<file path="src/rtl/mem_byte_responder.sv">
// Byte-wide external bus responder: serves core fetches, word/byte reads and
// byte-masked writes as a sequence of wait-stated byte beats, then pulses done.
module mem_byte_responder #(
  parameter int RV   = 32,
  parameter int VA   = RV,
  parameter int WAIT = 1
) (
  input  logic                 clk,
  input  logic                 reset,
  input  logic [VA-2:0]        pc,
  input  logic                 ifetch,
  input  logic [VA-RV/16-1:0]  addr,
  input  logic [1:0]           rstrobe,
  input  logic [RV/8-1:0]      wmask,
  input  logic [RV-1:0]        wdata,
  input  logic                 io_access,
  output logic                 idone,
  output logic [15:0]          idata,
  output logic                 rdone,
  output logic [RV-1:0]        rdata,
  output logic                 wdone,
  output logic [VA-1:0]        mem_a,
  output logic [7:0]           mem_d_out,
  input  logic [7:0]           mem_d_in,
  output logic                 mem_oe,
  output logic                 mem_we,
  output logic                 io_sel
);

  localparam int NB  = RV / 8;
  localparam int LW  = $clog2(NB);
  localparam int LCW = LW + 1;

  localparam logic [2:0]    WAIT3      = 3'(WAIT);
  localparam logic [NB-1:0] FETCH_MASK = NB'(2'b11);
  localparam logic [NB-1:0] ALL_MASK   = {NB{1'b1}};

  typedef enum logic [1:0] {S_IDLE, S_BEAT, S_DONE} state_t;
  typedef enum logic [1:0] {K_FETCH, K_READ, K_WRITE} kind_t;

  function automatic logic [LCW-1:0] first_set(input logic [NB-1:0] m);
    logic [LCW-1:0] r;
    r = {LCW{1'b0}};
    for (int i = NB - 1; i >= 0; i--) begin
      if (m[i]) r = LCW'(i);
    end
    return r;
  endfunction

  function automatic logic [NB-1:0] lane_bit(input logic [LCW-1:0] idx);
    logic [NB-1:0] r;
    r = {NB{1'b0}};
    for (int i = 0; i < NB; i++) begin
      if (idx == LCW'(i)) r[i] = 1'b1;
    end
    return r;
  endfunction

  function automatic logic [7:0] get_byte(input logic [RV-1:0] w, input logic [LCW-1:0] idx);
    logic [7:0] r;
    r = 8'h00;
    for (int i = 0; i < NB; i++) begin
      if (idx == LCW'(i)) r = w[8*i +: 8];
    end
    return r;
  endfunction

  function automatic logic [RV-1:0] put_byte(input logic [RV-1:0] w, input logic [LCW-1:0] idx,
                                             input logic [7:0] b);
    logic [RV-1:0] r;
    r = w;
    for (int i = 0; i < NB; i++) begin
      if (idx == LCW'(i)) r[8*i +: 8] = b;
    end
    return r;
  endfunction

  function automatic logic [VA-1:0] lane_addr(input logic [VA-1:0] base, input logic [LCW-1:0] idx);
    return base + {{(VA-LCW){1'b0}}, idx};
  endfunction

  state_t          state_q, state_d;
  kind_t           kind_q, kind_d;
  logic [VA-1:0]   base_q, base_d;
  logic [RV-1:0]   wdata_q, wdata_d;
  logic [NB-1:0]   pend_q, pend_d;
  logic [LCW-1:0]  lane_q, lane_d;
  logic [1:0]      rstrobe_q, rstrobe_d;
  logic            io_q, io_d;
  logic [2:0]      wait_q, wait_d;
  logic            gap_q, gap_d;
  logic [RV-1:0]   word_q, word_d;
  logic            idone_q, idone_d, rdone_q, rdone_d, wdone_q, wdone_d;
  logic [15:0]     idata_q, idata_d;
  logic [RV-1:0]   rdata_q, rdata_d;
  logic [VA-1:0]   mem_a_q, mem_a_d;
  logic [7:0]      mem_d_out_q, mem_d_out_d;
  logic            mem_oe_q, mem_oe_d, mem_we_q, mem_we_d, io_sel_q, io_sel_d;

  logic            req_valid_s;
  kind_t           req_kind_s;
  logic [VA-1:0]   req_base_s;
  logic [NB-1:0]   req_pend_s;
  logic            req_io_s;
  logic [LCW-1:0]  req_lane_s;
  logic [NB-1:0]   pend_nx_s;
  logic [LCW-1:0]  lane_nx_s;
  logic [RV-1:0]   word_nx_s;

  // Arbitration: write beats read beats fetch; losers simply stay pending.
  always_comb begin
    req_valid_s = 1'b1;
    req_kind_s  = K_FETCH;
    req_base_s  = {pc, 1'b0};
    req_pend_s  = FETCH_MASK;
    req_io_s    = 1'b0;
    if (|wmask) begin
      req_kind_s = K_WRITE;
      req_base_s = {addr, {(RV/16){1'b0}}};
      req_pend_s = wmask;
      req_io_s   = io_access;
    end else if (|rstrobe) begin
      req_kind_s = K_READ;
      req_base_s = {addr, {(RV/16){1'b0}}};
      req_pend_s = ALL_MASK;
      req_io_s   = io_access;
    end else if (ifetch) begin
      req_kind_s = K_FETCH;
    end else begin
      req_valid_s = 1'b0;
    end
    req_lane_s = first_set(req_pend_s);
  end

  // End-of-beat bookkeeping: remaining lanes, next lane and the assembled word.
  always_comb begin
    pend_nx_s = pend_q & ~lane_bit(lane_q);
    lane_nx_s = first_set(pend_nx_s);
    word_nx_s = put_byte(word_q, lane_q, mem_d_in);
  end

  // Next-state and registered-output logic.
  always_comb begin
    state_d     = state_q;
    kind_d      = kind_q;
    base_d      = base_q;
    wdata_d     = wdata_q;
    pend_d      = pend_q;
    lane_d      = lane_q;
    rstrobe_d   = rstrobe_q;
    io_d        = io_q;
    wait_d      = wait_q;
    gap_d       = gap_q;
    word_d      = word_q;
    idone_d     = 1'b0;
    rdone_d     = 1'b0;
    wdone_d     = 1'b0;
    idata_d     = idata_q;
    rdata_d     = rdata_q;
    mem_a_d     = mem_a_q;
    mem_d_out_d = mem_d_out_q;
    mem_oe_d    = mem_oe_q;
    mem_we_d    = mem_we_q;
    io_sel_d    = io_sel_q;
    case (state_q)
      S_IDLE: begin
        if (req_valid_s) begin
          state_d   = S_BEAT;
          kind_d    = req_kind_s;
          base_d    = req_base_s;
          pend_d    = req_pend_s;
          lane_d    = req_lane_s;
          wdata_d   = wdata;
          rstrobe_d = rstrobe;
          io_d      = req_io_s;
          wait_d    = WAIT3;
          gap_d     = 1'b0;
          mem_a_d   = lane_addr(req_base_s, req_lane_s);
          mem_we_d  = (req_kind_s == K_WRITE);
          mem_oe_d  = (req_kind_s != K_WRITE);
          io_sel_d  = req_io_s;
          if (req_kind_s == K_WRITE) begin
            mem_d_out_d = get_byte(wdata, req_lane_s);
          end else begin
            mem_d_out_d = mem_d_out_q;
          end
        end else begin
          mem_oe_d = 1'b0;
          mem_we_d = 1'b0;
          io_sel_d = 1'b0;
        end
      end
      S_BEAT: begin
        if (gap_q) begin
          // Address and data were set up during the gap; now strobe the write.
          gap_d    = 1'b0;
          mem_we_d = 1'b1;
        end else if (wait_q != 3'd0) begin
          wait_d = wait_q - 3'd1;
        end else begin
          if (kind_q != K_WRITE) begin
            word_d = word_nx_s;
          end else begin
            word_d = word_q;
          end
          if (pend_nx_s == {NB{1'b0}}) begin
            state_d  = S_DONE;
            pend_d   = {NB{1'b0}};
            lane_d   = {LCW{1'b0}};
            mem_oe_d = 1'b0;
            mem_we_d = 1'b0;
            io_sel_d = 1'b0;
            case (kind_q)
              K_FETCH: begin
                idone_d = 1'b1;
                idata_d = word_nx_s[15:0];
              end
              K_READ: begin
                rdone_d = 1'b1;
                rdata_d = (rstrobe_q == 2'b10) ? {8'h00, word_nx_s[RV-1:8]} : word_nx_s;
              end
              K_WRITE: wdone_d = 1'b1;
              default: state_d = S_IDLE;
            endcase
          end else begin
            pend_d  = pend_nx_s;
            lane_d  = lane_nx_s;
            wait_d  = WAIT3;
            mem_a_d = lane_addr(base_q, lane_nx_s);
            if (kind_q == K_WRITE) begin
              mem_d_out_d = get_byte(wdata_q, lane_nx_s);
              mem_we_d    = 1'b0;
              gap_d       = 1'b1;
            end else begin
              mem_d_out_d = mem_d_out_q;
            end
          end
        end
      end
      S_DONE: begin
        state_d = S_IDLE;
      end
      default: begin
        state_d  = S_IDLE;
        mem_oe_d = 1'b0;
        mem_we_d = 1'b0;
        io_sel_d = 1'b0;
      end
    endcase
  end

  // State and output registers; reset aborts any transaction without a done.
  always_ff @(posedge clk) begin
    if (reset) begin
      state_q     <= S_IDLE;
      kind_q      <= K_FETCH;
      base_q      <= {VA{1'b0}};
      wdata_q     <= {RV{1'b0}};
      pend_q      <= {NB{1'b0}};
      lane_q      <= {LCW{1'b0}};
      rstrobe_q   <= 2'b00;
      io_q        <= 1'b0;
      wait_q      <= 3'd0;
      gap_q       <= 1'b0;
      word_q      <= {RV{1'b0}};
      idone_q     <= 1'b0;
      rdone_q     <= 1'b0;
      wdone_q     <= 1'b0;
      idata_q     <= 16'h0000;
      rdata_q     <= {RV{1'b0}};
      mem_a_q     <= {VA{1'b0}};
      mem_d_out_q <= 8'h00;
      mem_oe_q    <= 1'b0;
      mem_we_q    <= 1'b0;
      io_sel_q    <= 1'b0;
    end else begin
      state_q     <= state_d;
      kind_q      <= kind_d;
      base_q      <= base_d;
      wdata_q     <= wdata_d;
      pend_q      <= pend_d;
      lane_q      <= lane_d;
      rstrobe_q   <= rstrobe_d;
      io_q        <= io_d;
      wait_q      <= wait_d;
      gap_q       <= gap_d;
      word_q      <= word_d;
      idone_q     <= idone_d;
      rdone_q     <= rdone_d;
      wdone_q     <= wdone_d;
      idata_q     <= idata_d;
      rdata_q     <= rdata_d;
      mem_a_q     <= mem_a_d;
      mem_d_out_q <= mem_d_out_d;
      mem_oe_q    <= mem_oe_d;
      mem_we_q    <= mem_we_d;
      io_sel_q    <= io_sel_d;
    end
  end

  assign idone     = idone_q;
  assign rdone     = rdone_q;
  assign wdone     = wdone_q;
  assign idata     = idata_q;
  assign rdata     = rdata_q;
  assign mem_a     = mem_a_q;
  assign mem_d_out = mem_d_out_q;
  assign mem_oe    = mem_oe_q;
  assign mem_we    = mem_we_q;
  assign io_sel    = io_sel_q;

endmodule

</file>
<file path="config.mk">
export PLATFORM = asap7
export DESIGN_NAME = mem_byte_responder
export DESIGN_NICKNAME = d
export VERILOG_FILES = /design/src/rtl/mem_byte_responder.sv
export SDC_FILE = /design/constraint.sdc
export NUM_CORES = 1
export LEC_CHECK = 0
export ABC_CLOCK_PERIOD_IN_PS = 490
export BUFFER_PORTS_ARGS = -buffer_cell BUFx2_ASAP7_75t_R
export CAP_MARGIN = 20
export CORE_MARGIN = 1.2
export CORE_UTILIZATION = 50
export CORNER = TC
export CTS_CLUSTER_SIZE = 40
export DETAILED_ROUTE_END_ITERATION = 16
export PLACE_DENSITY = 0.73
export RECOVER_POWER = 25
export SYNTH_ARGS = -nofsm -noshare
export SYNTH_HDL_FRONTEND = slang
export SYNTH_SLANG_ARGS = --single-unit
</file>
<file path="constraint.sdc">
# times in ps, capacitances in fF
create_clock -name clk -period 490 [get_ports clk]
set_clock_uncertainty 20 [all_clocks]
set_input_delay 49 -clock clk [delete_from_list [all_inputs] [get_ports clk]]
set_output_delay 49 -clock clk [all_outputs]
set_load 5 [all_outputs]
</file>
==> run summary, run 1 <==
Final Cell Area: 191.6 um2
clk sinks: 205
most frequent cell after synthesis: DFFHQNx1
status: finished, final reports clean
max layer used: M5
HP Class: input pin to register
CTS tree: built
Data arrival, critical path: 503 ps
cells after synthesis: 1254
Synth Register Bits: 205
setup TNS: 0 ps
final routed DRC violation total: 0
chip width: 20.24 um
Fin. Hold Viols: 0
total CTS buffers: 25
Async SR Flop Fraction: 0%
max-slew violation count: 0
share of cells above drive strength 1: 45.89%
mean post-synth cell area: 0.1269 um2
Synth area leader: DFFHQNx1
ant diodes: 0
Fin Hold WS: 3.908 ps
core area: 311.8 um2
vias in the first global route: 11800
largest net degree at the start of global routing: 133
Mapped Area: 159.1 um2
crit share post-route: 90.02%
post_cts resized: 0
Synth cell types: 32
drt via density: 7.400
WL M2: 1.407 mm
GRT overflow: 0
critical path type: register to register
unrepaired setup endpoints after global routing: false
CTS root buf: BUFx4
Peak Freq: 2267 MHz
DR iter-0 viols: 357
sequential share of power: 38.6%
post-synthesis sequential area ratio: 37.58%
clock network power share: 22.9%
post-DP HPWL: 2.512 mm
Rel. slew slack: 7.659%
Internal Power: 0.001171 W
first-pass GRT wire length: 5.871 mm
Comb pwr share: 38.6%
Detail Route M4 WL: 430 um
routed wl M3: 1.811 mm
drt total wl: 3.773 mm
FILL cells: 1620
CTS H-tree depth: 1
Finished Layout Cells: 1734
routed via count: 12831
Initial Util: 51.02%
IR drop worst, VDD: 3505 uV
row cnt: 65
Placed Instance Area: 172.0 um2
total of max-cap violations: 0
Syn Nets: 1365
Pwr Density: 9390 nW/um2
number of warnings issued by yosys: 1
area share of the largest cell type after synthesis: 37.58%
P&R area growth vs syn: 20.44%
die height: 20.24 um
Top FF cell, synth: DFFHQNx1
clock latency on the worst-skew pair: 99 ps
die area: 409.5 um2
Leak: 165.4 nW
gr usage total: 10.77%
switching part of the total power: 34.88%
Layout Nets: 1696
list of most frequent post-synthesis cells: 205 x DFFHQNx1, 152 x OA211x2, 150 x NAND2x1
Initial DRT Pass Iterations: 4
required time of the critical path: 552 ps
DR WL/cell: 2.176 um
post-layout min period: 441.1 ps
number of cells on the worst hold path: 4
synth top area cells: DFFHQNx1 38%, OA211x2 11%, NAND2x1 8.2%, AO21x1 6.7%, AOI211x1 4.5%
placed cell count: 1507
IO Port Bufs: 204
R2R depth: 7
DRT antenna net count: 0
Routability Congestion: 0.5453
Reg clk slew, reported paths: 16 ps
Setup-failing EPs final: 0
crit end category: register
worst slew pin tran: 295.5 ps
# IOs: 205
maximum fanout along the worst path: 19
maximum clock insertion buffer count: 3
Setup crit start kind: register
NetSw: 0.0006275 W
-- layout by cell type, fill, tap and decap left out, types with 18 or more instances in the layout --
cell      synthesis  layout
DFFHQNx1        205     205
OR3x1            34      34
AOI211x1         41      41
BUFx2            81     392
AND2x2           70      70
XOR2x2           24      24
AO221x1          18      18
AO21x1          122     122
BUFx8             0      22
NOR2x1           49      49
OA211x2         152     152
INVx1           137     136
OR4x1            32      32
OA21x2           27      27
AOI21x1          21      21
NAND2x1         150     150
-- routing by layer --
layer,global-route usage [%],up-vias
M6,0,0
M3,22.01,847
M4,3.173,134
M1,-,5039
M5,2.328,0
M2,24.74,6811
M7,0,-
-- kinds of logic (layout without fill, tap and decap cells) --
| kind of cell | Yosys count | after routing | share of synthesized area (%) |
|---|---|---|---|
| and+or+nand+nor | 370 | 370 | 20.90 |
| buffers and inverters | 232 | 582 | 8.267 |
| DFF | 205 | 205 | 37.58 |
| xor gates and xnor gates | 28 | 28 | 2.823 |
| AOI/OAI and AO/OA | 419 | 419 | 30.44 |
-- worst max-delay path, cell delays in order (launching register included) --
cell,delay (ps)
DFFHQNx1,88
NOR2x2,58
AND2x2,37
AO32x1,29
NOR2x1,25
NOR2x1,21
AND3x1,90
AOI211x1,46
-- final timing paths --
check	slack [ps]	to	start
worst max-delay path	49	idata[11]	lane_q[1]
worst min-delay path	4	base_q[9]	pc[8]
worst min register to register	32	rdata[29]	rdata[29]
worst max register to register	49	idata[11]	lane_q[1]
-- layout make-up --
| cell class | count | area [um2] | area share, % |
|---|---|---|---|
| clock buffers | 44 | 6.240 | 3.257 |
| inverters | 137 | 6.022 | 3.143 |
| flip-flops and latches | 205 | 59.78 | 31.20 |
| repair buffers | 399 | 29.47 | 15.38 |
| well taps | 130 | 3.791 | 1.979 |
| clock inverters | 2 | 0.1458 | 0.07610 |
| multi-input cells | 817 | 86.15 | 44.97 |
-- metrics by stage --
stage	power, W	worst slack [ps]	util [%]
final	0.001799	48.90	61.45
after global routing	0.001851	35.12	61.45
after CTS	0.001795	50.60	61.19
after detailed placement	0.001364	58.47	55.17
after global placement	0.001360	67.99	55.17
after floorplan	0.001259	123.4	-
-- power groups by stage --
stage	registers (W)	logic, W	clock network [W]
final	0.000694	0.000694	0.000412
after global routing	0.000698	0.000723	0.000430
after CTS	0.000694	0.000688	0.000414
after detailed placement	0.000709	0.000655	0
after global placement	0.000709	0.000651	0
after floorplan	0.000697	0.000562	0
-- timing repair --
item	4_1_cts	5_1_grt
endpoints found under the hold margin	128	8
setup endpoints to repair	0	0
hold buffers	170	11
setup buffers	0	0
-- registers in the layout, summed over array words and instances (netlist names), 2 cells and up --
register,count
kind_q,2
wait_q,3
idata,16
lane_q,2
wdata_q,32
word_q,32
state_q,2
base_q,31
mem_a,32
mem_d_out,8
pend_q,4
rstrobe_q,2
rdata,32
Power figures use the tool's default switching activity.
==> inputs of run 2 (changes only) <==
--- a/config.mk
+++ b/config.mk
@@ -9,11 +9,12 @@
 export BUFFER_PORTS_ARGS = -buffer_cell BUFx2_ASAP7_75t_R
 export CAP_MARGIN = 20
 export CORE_MARGIN = 1.2
-export CORE_UTILIZATION = 50
+export CORE_UTILIZATION = 58
 export CORNER = TC
 export CTS_CLUSTER_SIZE = 40
 export DETAILED_ROUTE_END_ITERATION = 16
-export PLACE_DENSITY = 0.73
+export GPL_TIMING_DRIVEN = 0
+export PLACE_DENSITY = 0.83
 export RECOVER_POWER = 25
 export SYNTH_ARGS = -nofsm -noshare
 export SYNTH_HDL_FRONTEND = slang
==> run 2 against run 1 <==
- combinational power rose by 5.8%
- non-clock buffer count rose by 54
- sequential share of layout area fell by 0.55 points
- via count rose by 5.0%
- die area fell by 12%
- critical path depth rose by 1
- hold slack got worse by 3.4 ps
- register-to-register slack improved by 31 ps
- fmax rose by 7.6%
- sequential power fell by 0.7%
- critical endpoint is now mem_d_out[5]
- largest cell class unchanged
==> run summary, run 2 (synthesized netlist as in run 1, its figures left out) <==
status: finished, final reports clean
Setup crit start kind: register
die height: 18.96 um
Routability Congestion: 0.5841
NetSw: 0.0006497 W
DR WL/cell: 2.360 um
die area: 359.5 um2
gr usage total: 13.49%
Fin. Hold Viols: 0
CP Launch Point: state_q[1]
largest net degree at the start of global routing: 12
CTS tree: built
M3 Resource Use GR: 27.73%
critical path type: register to register
ant diodes: 0
P&R area growth vs syn: 22.60%
CTS root buf: BUFx4
Data arrival, critical path: 471 ps
max-slew violation count: 0
worst reg-to-reg setup slack: 80 ps
drt via density: 7.580
global route hottest layer: M2
drt total wl: 4.193 mm
Internal Power: 0.001185 W
Leak: 170.2 nW
Setup-failing EPs final: 0
# IOs: 205
routed via count: 13470
maximum fanout along the worst path: 10
first-pass GRT wire length: 6.417 mm
clock network power share: 22.5%
Pwr Density: 9409 nW/um2
GRT overflow: 0
HP Class: input pin to register
chip width: 18.96 um
crit end category: register
required time of the critical path: 551 ps
FF-to-FF End: mem_d_out[5]
worst setup path endpoint: mem_d_out[5]
switching part of the total power: 35.40%
Post-CTS Setup Inserts: 0
Rel. slew slack: 63.59%
core area: 266.8 um2
CTS H-tree depth: 1
most common cell after layout, fill and taps aside: BUFx2
Layout Nets: 1750
vias in the first global route: 12402
Initial Util: 59.62%
post-DP HPWL: 3.038 mm
setup TNS: 0 ps
GR Util M2: 30.76%
Reg clk slew, reported paths: 16 ps
Comb pwr share: 40.0%
row cnt: 60
r2r startpoint: state_q[1]
share of cells above drive strength 1: 47.56%
FILL cells: 1386
Fin Hold WS: 0.5439 ps
crit share post-route: 83.65%
M4 Track Usage GR: 3.846%
final routed DRC violation total: 0
IR drop worst, VDD: 4741 uV
worst slew pin tran: 116.5 ps
routed wl M3: 2.034 mm
clock latency on the worst-skew pair: 97 ps
WL M2: 1.446 mm
total CTS buffers: 25
sequential share of power: 37.5%
IO Port Bufs: 203
DR iter-0 viols: 350
R2R depth: 8
Peak Freq: 2440 MHz
most frequent cells in the layout: 447 x BUFx2, 205 x DFFHQNx1, 152 x OA211x2
clk sinks: 205
maximum clock insertion buffer count: 3
total of max-cap violations: 0
Detail Route M4 WL: 557 um
unrepaired setup endpoints after global routing: false
DRT antenna net count: 0
post-layout min period: 409.9 ps
Initial DRT Pass Iterations: 4
-- run 2: through the flow --
stage | total power (W) | util (%) | setup slack, ps | instances | area (um2)
after floorplan | 0.001259 | - | 123.4 | 1254 | 159.1
after global placement | 0.001392 | 66.48 | 77.98 | 1577 | 177.4
after detailed placement | 0.001398 | 66.48 | 74.72 | 1577 | 177.4
after CTS | 0.001823 | 72.72 | 87.68 | 1763 | 194.0
after global routing | 0.001881 | 73.10 | 69.14 | 1777 | 195.0
final | 0.001835 | 73.10 | 80.12 | 1777 | 195.0
-- run 2: power by group through the flow --
stage	Sequential (W)	Combinational (W)	Clock (W)
6_report	0.000689	0.000734	0.000412
5_1_grt	0.000693	0.000761	0.000427
4_1_cts	0.000688	0.000723	0.000412
3_5_place_dp	0.000704	0.000694	0
3_3_place_gp	0.000703	0.000689	0
2_1_floorplan	0.000697	0.000562	0
-- run 2: critical path, cell delays in order (launching register included) --
cell and delay [ps]:
DFFHQNx1 73, AND2x2 38, OAI21x1 32, OA21x2 28, BUFx3 29, OR3x2 51
AO221x1 43, NOR2x1 39, AO32x1 39
-- run 2: cell type report --
type                       count  area (um2)  share of cell area [%]
tap                          120       3.499                   1.794
clock buffer                  44       6.284                   3.222
buffer                        95       7.159                   3.670
inverter                     137       5.992                   3.072
timing repair buffer         358       26.10                   13.38
clock inverter                 1     0.07290                 0.03738
sequential                   205       59.78                   30.65
multi-input combinational    817       86.15                   44.17
-- run 2: worst min-delay path by stage --
| stage | from | to | slack [ps] | cells after the start |
|---|---|---|---|---|
| 2_1_floorplan | rdata[31] | rdata[31] | 31 | 1 |
| 3_3_place_gp | rdata[31] | rdata[31] | 32 | 1 |
| 3_5_place_dp | rdata[31] | rdata[31] | 32 | 1 |
| 4_1_cts | wdata[6] | wdata_q[6] | 0.3 | 4 |
| 5_1_grt | addr[27] | base_q[29] | 0.02 | 4 |
| 6_report | reset | mem_a[7] | 0.5 | 4 |
-- run 2: repair_timing --
action	4_1_cts	5_1_grt
hold buffers	141	14
endpoints found under the hold margin	104	13
resized for setup	0	0
-- run 2: layer usage --
metal / vias up / share of wire [%]
M1: 5146 / -
M2: 7061 / 34
M3: 1111 / 49
M4: 152 / 13
M5: 0 / 3.6
M6: 0 / 0
M7: - / 0
